<file path="src/rtl/control_multi.sv">
// Multicycle MIPS control FSM: sequences R/LW/SW/BEQ/ADDI over a shared memory port.
// Optional J support when CTRL_JUMP_EN is defined.
module control_multi #(
  parameter int OP_W  = 6,
  parameter int CNT_W = 32
) (
  input  logic             clk,
  input  logic             reset_n,
  input  logic [OP_W-1:0]  opcode,
  input  logic             zero,
  input  logic             mem_ready,
  output logic             PCWrite,
  output logic             PCWriteCond,
  output logic             IorD,
  output logic             MemRead,
  output logic             MemWrite,
  output logic             IRWrite,
  output logic             MemtoReg,
  output logic             RegDst,
  output logic             RegWrite,
  output logic             ALUSrcA,
  output logic [1:0]       ALUSrcB,
  output logic [1:0]       ALUOp,
  output logic [1:0]       PCSource,
  output logic [3:0]       state,
  output logic             illegal_op,
  output logic [CNT_W-1:0] retired
);

  typedef enum logic [3:0] {
    S_IDLE   = 4'd0,
    S_FETCH  = 4'd1,
    S_DECODE = 4'd2,
    S_MEMADR = 4'd3,
    S_MEMRD  = 4'd4,
    S_MEMWB  = 4'd5,
    S_MEMWR  = 4'd6,
    S_EXEC   = 4'd7,
    S_RWB    = 4'd8,
    S_BRANCH = 4'd9,
    S_JUMP   = 4'd10,
    S_ADDIEX = 4'd11,
    S_ADDIWB = 4'd12
  } state_t;

  localparam logic [OP_W-1:0] OP_R    = OP_W'(0);
  localparam logic [OP_W-1:0] OP_BEQ  = OP_W'(4);
  localparam logic [OP_W-1:0] OP_ADDI = OP_W'(8);
  localparam logic [OP_W-1:0] OP_LW   = OP_W'(35);
  localparam logic [OP_W-1:0] OP_SW   = OP_W'(43);
`ifdef CTRL_JUMP_EN
  localparam logic [OP_W-1:0] OP_J    = OP_W'(2);
`endif

  state_t st, nx;
  logic   is_sw_q;
  logic   set_ill;
  logic   inc;
  logic   unused_zero;

  // zero is consumed by the datapath through PCWriteCond
  assign unused_zero = zero;
  assign state       = st;

  always_ff @(posedge clk or negedge reset_n) begin
    if (!reset_n) begin
      st         <= S_IDLE;
      is_sw_q    <= 1'b0;
      illegal_op <= 1'b0;
      retired    <= '0;
    end else begin
      st <= nx;
      if (st == S_DECODE)
        is_sw_q <= (opcode == OP_SW);
      if (set_ill)
        illegal_op <= 1'b1;
      if (inc)
        retired <= retired + 1'b1;
    end
  end

  always_comb begin
    nx          = st;
    set_ill     = 1'b0;
    inc         = 1'b0;
    PCWrite     = 1'b0;
    PCWriteCond = 1'b0;
    IorD        = 1'b0;
    MemRead     = 1'b0;
    MemWrite    = 1'b0;
    IRWrite     = 1'b0;
    MemtoReg    = 1'b0;
    RegDst      = 1'b0;
    RegWrite    = 1'b0;
    ALUSrcA     = 1'b0;
    ALUSrcB     = 2'b00;
    ALUOp       = 2'b00;
    PCSource    = 2'b00;
    case (st)
      S_IDLE: nx = S_FETCH;
      S_FETCH: begin
        MemRead = 1'b1;
        ALUSrcB = 2'b01;
        IRWrite = mem_ready;
        PCWrite = mem_ready;
        if (mem_ready)
          nx = S_DECODE;
      end
      S_DECODE: begin
        ALUSrcB = 2'b11;
        case (opcode)
          OP_LW,
          OP_SW:   nx = S_MEMADR;
          OP_R:    nx = S_EXEC;
          OP_BEQ:  nx = S_BRANCH;
          OP_ADDI: nx = S_ADDIEX;
`ifdef CTRL_JUMP_EN
          OP_J:    nx = S_JUMP;
`endif
          default: begin
            set_ill = 1'b1;
            nx      = S_FETCH;
          end
        endcase
      end
      S_MEMADR: begin
        ALUSrcA = 1'b1;
        ALUSrcB = 2'b10;
        nx      = is_sw_q ? S_MEMWR : S_MEMRD;
      end
      S_MEMRD: begin
        MemRead = 1'b1;
        IorD    = 1'b1;
        if (mem_ready)
          nx = S_MEMWB;
      end
      S_MEMWB: begin
        RegWrite = 1'b1;
        MemtoReg = 1'b1;
        inc      = 1'b1;
        nx       = S_FETCH;
      end
      S_MEMWR: begin
        MemWrite = 1'b1;
        IorD     = 1'b1;
        if (mem_ready) begin
          inc = 1'b1;
          nx  = S_FETCH;
        end
      end
      S_EXEC: begin
        ALUSrcA = 1'b1;
        ALUOp   = 2'b10;
        nx      = S_RWB;
      end
      S_RWB: begin
        RegWrite = 1'b1;
        RegDst   = 1'b1;
        inc      = 1'b1;
        nx       = S_FETCH;
      end
      S_BRANCH: begin
        ALUSrcA     = 1'b1;
        ALUOp       = 2'b01;
        PCWriteCond = 1'b1;
        PCSource    = 2'b01;
        inc         = 1'b1;
        nx          = S_FETCH;
      end
`ifdef CTRL_JUMP_EN
      S_JUMP: begin
        PCWrite  = 1'b1;
        PCSource = 2'b10;
        inc      = 1'b1;
        nx       = S_FETCH;
      end
`endif
      S_ADDIEX: begin
        ALUSrcA = 1'b1;
        ALUSrcB = 2'b10;
        nx      = S_ADDIWB;
      end
      S_ADDIWB: begin
        RegWrite = 1'b1;
        inc      = 1'b1;
        nx       = S_FETCH;
      end
      default: nx = S_FETCH;
    endcase
  end

endmodule

</file>
<file path="config.mk">
export PLATFORM = ihp-sg13g2
export DESIGN_NAME = control_multi
export DESIGN_NICKNAME = d
export VERILOG_FILES = /design/src/rtl/control_multi.sv
export SDC_FILE = /design/constraint.sdc
export NUM_CORES = 1
export LEC_CHECK = 0
export BUFFER_PORTS_ARGS = -buffer_cell sg13g2_buf_2
export CORE_MARGIN = 20
export CORE_UTILIZATION = 35
export DETAILED_ROUTE_END_ITERATION = 16
export MAX_ROUTING_LAYER = Metal4
export SETUP_SLACK_MARGIN = 0.1
export SYNTH_ARGS = -nofsm -noshare
export SYNTH_HDL_FRONTEND = slang
export SYNTH_SLANG_ARGS = --single-unit
</file>
<file path="constraint.sdc">
create_clock -name clk -period 1.81 [get_ports clk]
set_input_delay 0 -clock clk [delete_from_list [all_inputs] [get_ports clk]]
set_output_delay 0 -clock clk [all_outputs]
set_load 0.02 [all_outputs]
</file>
==> key figures, run 1 <==
Run status
  • Outcome: complete, no violations

Route
  • Routed Antenna Nets: 0
  • Drt pass-1 iters: 4
  • WL final: 7360 microns
  • DRC: 0
  • WL/cell: 24.9 microns
  • Avg Vias per Cell: 5.57
  • Routed vias: 1649
  • Initial drt markers: 89

STA
  • RSZ-0062 raised after global routing: false
  • Final period util: 79.2%
  • Count of final max-slew check failures: 0
  • Crit path time final: 1430 ps
  • Max frequency: 0.698 GHz
  • Max-fanout violation count: 0
  • Max transition margin: 86.5%
  • Worst clock skew: 2.64 ps
  • Final Hold Viols: 0
  • Worst slew pin tran: 339 ps
  • Endpoints failing setup: 0
  • Post-route setup TNS: 0 ps

Finish
  • Area of the multi-input gates: 1720 sq um
  • Layout cell share with drive strength beyond 1: 30.7%
  • Storage element area: 1860 sq um
  • Fill count: 638
  • Design Area, Final: 4530 sq um
  • Area Overhead vs Synth: 18.1%
  • Number of diodes: 0
  • Nets@finish: 306

Logic synthesis
  • Ys flop type: dfrbpq_1
  • Cells after Synth: 218
  • Mean Syn Cell Area: 17.6 sq um
  • Mapped Area: 3840 sq um
  • Ys Warns: 1
  • Area contributors post-synth: dfrbpq_1 (48%), xor2_1 (7.2%), nor4_2 (6.2%)
  • Top cells by count, synth: dfrbpq_1 (38), xor2_1 (19), inv_1 (17), nand2_1 (17), nor2_1 (15)
  • Area leader, netlist: dfrbpq_1
  • Syn_nets: 228
  • Top cell type's share of synthesized area: 48.5%
  • Yosys cell types: 31
  • Post-synthesis sequential area ratio: 48.5%
  • Top-count cell post-synth: dfrbpq_1
  • #FFs+latches synth: 38

Floorplanning
  • Ports: 63
  • Die H: 145 microns
  • Die X: 145 microns
  • DIE AREA: 20900 sq um
  • Row Count: 26
  • Tapcells: 0
  • Core area: 10200 sq um
  • Initial core utilization: 37.5%

Critical path
  • Critical Path Sink Type: register
  • Kind of critical path: register to register
  • Buf+Inv Stages, Crit Path: 1
  • WP data required: 1910 ps
  • Critical path cell sequence: nand4_1, nor2_2, nand3_1, buf_1, nor4_2, xor2_1
  • WP data arrival: 1540 ps
  • CP Launch Type: register
  • CP max FO: 8
  • CP max stage delay: 240 ps
  • CP top delay family: simple AND/OR/NAND/NOR gates
  • Slowest stage cell, crit path: dfrbpq_1

CTS
  • CTS Buf Count: 9
  • CTS Hold Bufs: 2
  • CTS tree: built
  • CTS Sinks: 38
  • Clock Path Buffers: 2
  • CTS H-tree depth: 3
  • CTS clk-pin slew, worst paths: 40 ps
  • Postcts setup bufs: 0
  • Clk Tree Root Cell: buf_4
  • CTS resizes: 0
  • Clock Latency Late Sink: 220 ps

GRT
  • GRT Total Usage: 6.95%
  • Grt ovf: 0
  • Initial antenna violation count: 0
  • First-pass GRT wire length: 11700 microns
  • Vias in the first global route: 1765
  • Largest net degree at the start of global routing: 9

Power and ir drop
  • Pwr Density: 513 nW/um^2
  • Static leakage: 372 nW
  • VDD IR max: 7650 uV

Placement
  • GP Congestion: 0.644
  • I/O Buffers: 60
  • Dpl hpwl: 5940 microns
  • Dpl cell area: 4360 sq um

Run
  • Maxcap violations: 0

Hold path
  • Path type of the worst min-delay path: input pin to register
==> tightest hold or removal path, stage by stage <==
cell and delay [ps]:
buf_2 60, nor2_1 50, nand3_1 50, o21ai_1 50
==> area by class of cell <==
cell class	instances	share of cell area (%)
Sequential cell	38	41.1
Multi-Input combinational cell	149	38.0
Timing Repair Buffer	80	15.6
Clock buffer	9	2.88
Inverter	17	2.04
Clock inverter	2	0.240
Tie cell	1	0.160
==> sequential cells by signal (all words and copies together), names as in the netlist <==
register	cells
state	4
illegal_op	1
retired	32
is_sw_q	1
==> per-stage QoR <==
step / std cells / setup WS (ps) / util (%) / total power (W) / hold slack [ps]
2_1_floorplan: 218 / 636 / - / 0.00174 / 97.0
3_3_place_gp: 283 / 434 / 42.6 / 0.00196 / 214
3_5_place_dp: 283 / 372 / 42.6 / 0.00197 / 214
4_1_cts: 296 / 356 / 44.3 / 0.00235 / 16.1
5_1_grt: 296 / 233 / 44.3 / 0.00244 / 30.5
6_report: 296 / 377 / 44.3 / 0.00232 / 27.4
==> kinds of logic (layout without fill, tap and decap cells) <==
family / after synthesis / after routing / synth area share [%]
xor gates and xnor gates: 33 / 33 / 12.5
and+or+nand+nor: 93 / 93 / 26.4
other: 1 / 1 / 0.189
AOI/OAI and AO/OA: 23 / 23 / 6.00
buffers and inverters: 30 / 108 / 6.47
DFF: 38 / 38 / 48.5
==> power by group <==
group | switching [W] | internal [W]
registers | 0.0000804 | 0.00125
logic | 0.000385 | 0.000237
clock network | 0.000187 | 0.000185
total | 0.000653 | 0.00167
==> layer usage <==
metal / vias up / track usage [%] / wire, microns
Metal4: 0 / 0 / 59
Metal1: 916 / - / -
Metal3: 15 / 7.64 / 3140
Metal2: 718 / 13.0 / 4160
Metal5: - / - / 0
==> path summary, 6_finish.rpt <==
kind	from	end	slack, ps	cells past startpoint
setup / recovery	retired[10]	retired[26]	380	6
hold / removal	opcode[4]	is_sw_q	30	4
setup reg to reg	retired[10]	retired[26]	380	6
hold reg to reg	retired[31]	retired[31]	280	1
max in group asynchronous	reset_n	retired[23]	940	4
min in group asynchronous	reset_n	state[3]	340	2
==> cell usage in the layout (no fill, tap or decap) <==
cell type | netlist | final
nor4_1 | 1 | 1
nand3_1 | 7 | 7
a21oi_1 | 6 | 6
a221oi_1 | 1 | 1
nand4_1 | 5 | 5
and3_1 | 2 | 2
dlygate4sd3_1 | 0 | 2
nor3_1 | 12 | 12
dfrbpq_1 | 38 | 38
nor2b_1 | 1 | 1
xnor2_1 | 14 | 14
nor2_1 | 15 | 15
xor2_1 | 19 | 19
a21oi_2 | 2 | 2
nand2_1 | 17 | 17
buf_1 | 7 | 18
nor2_2 | 1 | 1
or2_1 | 5 | 5
nand3b_1 | 1 | 1
a22oi_1 | 3 | 3
and2_1 | 2 | 2
o21ai_1 | 11 | 11
tielo | 1 | 1
nor3_2 | 6 | 6
buf_4 | 4 | 9
nor4_2 | 11 | 11
buf_2 | 0 | 60
or3_1 | 1 | 1
nand2b_1 | 3 | 3
and4_1 | 1 | 1
nand2b_2 | 2 | 2
inv_1 | 17 | 19
Power figures use the tool's default switching activity.
==> inputs of run 2 (changes only) <==
--- a/config.mk
+++ b/config.mk
@@ -5,6 +5,7 @@
 export SDC_FILE = /design/constraint.sdc
 export NUM_CORES = 1
 export LEC_CHECK = 0
+export ABC_AREA = 1
 export BUFFER_PORTS_ARGS = -buffer_cell sg13g2_buf_2
 export CORE_MARGIN = 20
 export CORE_UTILIZATION = 35
==> constraint.sdc (replaced) <==
create_clock -name clk -period 1.2 [get_ports clk]
set_input_delay 0 -clock clk [delete_from_list [all_inputs] [get_ports clk]]
set_output_delay 0 -clock clk [all_outputs]
set_load 0.02 [all_outputs]
==> run 2 against run 1 <==
  * The run now ends with negative setup slack unresolved
  * Global-route usage is 0.46 points higher
  * Worst setup slack worse by 630 ps
  * Critical path type unchanged
  * Sequential cell count stayed put
  * Die area is 7.3% lower
==> key figures, run 2 <==
Run
  • Maxcap violations: 0 (unchanged)

Logic synthesis
  • Top-count cell post-synth: dfrbpq_1 (unchanged)
  • Top cells by count, synth: dfrbpq_1 (38), inv_1 (32), nor2_1 (24), nand2_1 (18), xnor2_1 (14) (was dfrbpq_1 (38), xor2_1 (19), inv_1 (17), nand2_1 (17), nor2_1 (15))
  • Post-synthesis sequential area ratio: 53.9% (was 48.5%)
  • Area leader, netlist: dfrbpq_1 (unchanged)
  • Syn_nets: 224 (was 228)
  • Cells after Synth: 214 (was 218)
  • Ys flop type: dfrbpq_1 (unchanged)
  • Mean Syn Cell Area: 16.1 sq um (was 17.6 sq um)
  • Ys Warns: 1 (unchanged)
  • Area contributors post-synth: dfrbpq_1 (54%), xnor2_1 (5.9%), inv_1 (5.0%) (was dfrbpq_1 (48%), xor2_1 (7.2%), nor4_2 (6.2%))
  • Mapped Area: 3450 sq um (was 3840 sq um)
  • Top cell type's share of synthesized area: 53.9% (was 48.5%)
  • Yosys cell types: 28 (was 31)
  • #FFs+latches synth: 38 (unchanged)

Floorplanning
  • Tapcells: 0 (unchanged)
  • Row Count: 25 (was 26)
  • DIE AREA: 19400 sq um (was 20900 sq um)
  • Die H: 139 microns (was 145 microns)
  • Ports: 63 (unchanged)
  • Initial core utilization: 37.0% (was 37.5%)
  • Core area: 9340 sq um (was 10200 sq um)
  • Die X: 139 microns (was 145 microns)

Placement
  • Pre-CTS WS: -252 ps (was 372 ps)
  • Dpl hpwl: 5760 microns (was 5940 microns)
  • GP Congestion: 0.643 (was 0.644)
  • I/O Buffers: 60 (unchanged)

GRT
  • Vias in the first global route: 1883 (was 1765)
  • Metal4 usage: 0% (unchanged)
  • GR peak layer: Metal2 (unchanged)
  • Largest net degree at the start of global routing: 9 (unchanged)
  • Metal2 global-route usage: 13.3% (was 13.0%)
  • Metal3 usage: 8.55% (was 7.64%)
  • GRT Total Usage: 7.41% (was 6.95%)
  • Grt ovf: 0 (unchanged)
  • Initial antenna violation count: 0 (unchanged)
  • First-pass GRT wire length: 11600 microns (was 11700 microns)

Route
  • Routed vias: 1767 (was 1649)
  • Initial drt markers: 90 (was 89)
  • WL/cell: 20.5 microns (was 24.9 microns)
  • Drt pass-1 iters: 4 (unchanged)
  • Avg Vias per Cell: 4.89 (was 5.57)
  • DRC: 0 (unchanged)
  • WL final: 7410 microns (was 7360 microns)
  • Routed Antenna Nets: 0 (unchanged)

Critical path
  • Slowest stage cell, crit path: dfrbpq_2 (was dfrbpq_1)
  • CP Launch Type: register (unchanged)
  • Critical Path Sink Type: register (unchanged)
  • WP data arrival: 1550 ps (was 1540 ps)
  • Critical path cell sequence: inv_8, nand2_2, nand2b_2, nand3_1, nand4_1, nor3_2, nand3_1, nor3_2, inv_2, nor2b_2, xnor2_1 (was nand4_1, nor2_2, nand3_1, buf_1, nor4_2, xor2_1)
  • WP data required: 1300 ps (was 1910 ps)
  • Kind of critical path: register to register (unchanged)
  • CP max FO: 5 (was 8)
  • CP max stage delay: 220 ps (was 240 ps)

STA
  • Post-route setup slack: -253 ps (was 377 ps)
  • Crit path time final: 1450 ps (was 1430 ps)
  • Count of final max-slew check failures: 0 (unchanged)
  • RSZ-0062 raised after global routing: true (was false)
  • Final Hold Viols: 0 (unchanged)
  • Endpoints failing setup: 22 (was 0)
  • Hold slack: 16.5 ps (was 27.4 ps)
  • Max transition margin: 91.9% (was 86.5%)
  • Final period util: 121% (was 79.2%)
  • Max-fanout violation count: 0 (unchanged)
  • Max frequency: 0.688 GHz (was 0.698 GHz)
  • Worst clock skew: 4.71 ps (was 2.64 ps)
  • Worst slew pin tran: 203 ps (was 339 ps)
  • Post-route setup TNS: -3410 ps (was 0 ps)

CTS
  • CTS H-tree depth: 3 (unchanged)
  • CTS clk-pin slew, worst paths: 40 ps (about the same)
  • Clock Latency Late Sink: 230 ps (was 220 ps)
  • Clk Tree Root Cell: buf_4 (unchanged)
  • CTS tree: built (unchanged)
  • CTS Sinks: 38 (unchanged)
  • CTS Buf Count: 9 (unchanged)
  • Clock Path Buffers: 2 (unchanged)

Finish
  • Most frequent cells in the layout: buf_2 (74), buf_1 (64), dfrbpq_1 (32) (was buf_2 (60), dfrbpq_1 (38), inv_1 (19), xor2_1 (19), buf_1 (18))
  • Max reg flops: 32 (unchanged)
  • Fill count: 580 (was 638)
  • Number of diodes: 0 (unchanged)
  • Commonest non-fill, non-tap cell in the layout: buf_2 (unchanged)
  • Nets@finish: 366 (was 306)
  • Layout cell share with drive strength beyond 1: 37.4% (was 30.7%)
  • Biggest register: retired (unchanged)
  • Area Overhead vs Synth: 41.3% (was 18.1%)

Power and ir drop
  • Net Sw Power: 0.00103 W (was 0.000653 W)
  • Comb power frac: 30.5% (was 26.8%)
  • VDD IR max: 13800 uV (was 7650 uV)
  • Pint: 0.00270 W (was 0.00167 W)
  • Power Total: 0.00373 W (was 0.00232 W)
  • Flop pwr share: 52.7% (was 57.2%)
  • Sw frac: 27.6% (was 28.1%)
  • Pwr Density: 765 nW/um^2 (was 513 nW/um^2)
  • Static leakage: 301 nW (was 372 nW)
  • Clk network pwr share: 16.8% (was 16.0%)

Hold path
  • Path type of the worst min-delay path: input pin to async pin (was input pin to register)

Run status
  • Outcome: finished with violations (was complete, no violations)
  • Violated checks: negative setup slack
## run 2: cell count changes in the layout (fill, tap and decap cells not counted), moves of 6 or more
cell	delta
nor2b_1	+6
buf_2	+14
xor2_1	-13
nand2_2	+9
nor3_1	-8
inv_1	+10
nand3_1	+6
dfrbpq_1	-6
buf_1	+46
nor4_2	-11
nand2_1	-6
nor2_2	+12
dfrbpq_2	+6
## run 2: power by group through the flow
stage / Clock, W / Combinational, W / Sequential, W
2_1_floorplan: 0 / 0.000447 / 0.00209
3_5_place_dp: 0 / 0.00101 / 0.00198
3_3_place_gp: 0 / 0.00101 / 0.00197
6_report: 0.000626 / 0.00114 / 0.00197
4_1_cts: 0.000645 / 0.00109 / 0.00197
5_1_grt: 0.000697 / 0.00125 / 0.00198
## run 2: final timing paths
| kind | start | end | slack [ps] | cells after the start |
|---|---|---|---|---|
| worst min-delay path | reset_n | retired[20] | 20 | 1 |
| min in group clk | mem_ready | state[2] | 20 | 4 |
| max in group asynchronous | reset_n | is_sw_q | 780 | 3 |
| worst max register to register | state[1] | retired[27] | -250 | 11 |
| worst min register to register | retired[31] | retired[31] | 280 | 1 |
| worst max-delay path | state[1] | retired[27] | -250 | 11 |
## run 2: metrics by stage
| stage | instance area (sq um) | std cells | util, % |
|---|---|---|---|
| floorplan | 3480 | 214 | - |
| global placement | 4390 | 325 | 47.0 |
| detailed placement | 4390 | 325 | 47.0 |
| CTS | 4740 | 352 | 50.7 |
| global route | 4880 | 361 | 52.2 |
| finish | 4880 | 361 | 52.2 |
## run 2: kinds of logic after synthesis
logic type	after synthesis	synth area share (%)
simple gates	91	23.5
buf+inv	40	7.25
flops	38	53.9
compound gates	23	6.20
xor+xnor	20	8.40
mux	1	0.578
other cells	1	0.210
## run 2: final cells by class
cell class	instances	area, sq um	share of cell area, %
Sequential cell	38	1870	38.4
Multi-Input combinational cell	135	1440	29.4
Timing Repair Buffer	136	1160	23.8
Inverter	35	223	4.57
Clock buffer	14	167	3.42
Clock inverter	2	10.9	0.223
Tie cell	1	7.26	0.149
## run 2: routing by layer
layer | routed length, microns | share of wire [%]
Metal5 | 0 | 0
Metal4 | 78 | 1.1
Metal3 | 3240 | 44
Metal2 | 4090 | 55
## run 2: worst max-delay path: cells and delay by family (launching register included)
family	cells	cell delay, ps
xor+xnor	1	90
buf+inv	2	90
flops	1	220
simple gates	8	920
## run 2: timing repair
item                                   in CTS  in global routing
setup buffers                              10                  9
gates cloned                                0                  0
gates resized for setup                    21                 24
hold buffers                                1                  0
setup endpoints to repair                  26                 37
endpoints found under the hold margin       1                  0
pin swaps                                  11                 14
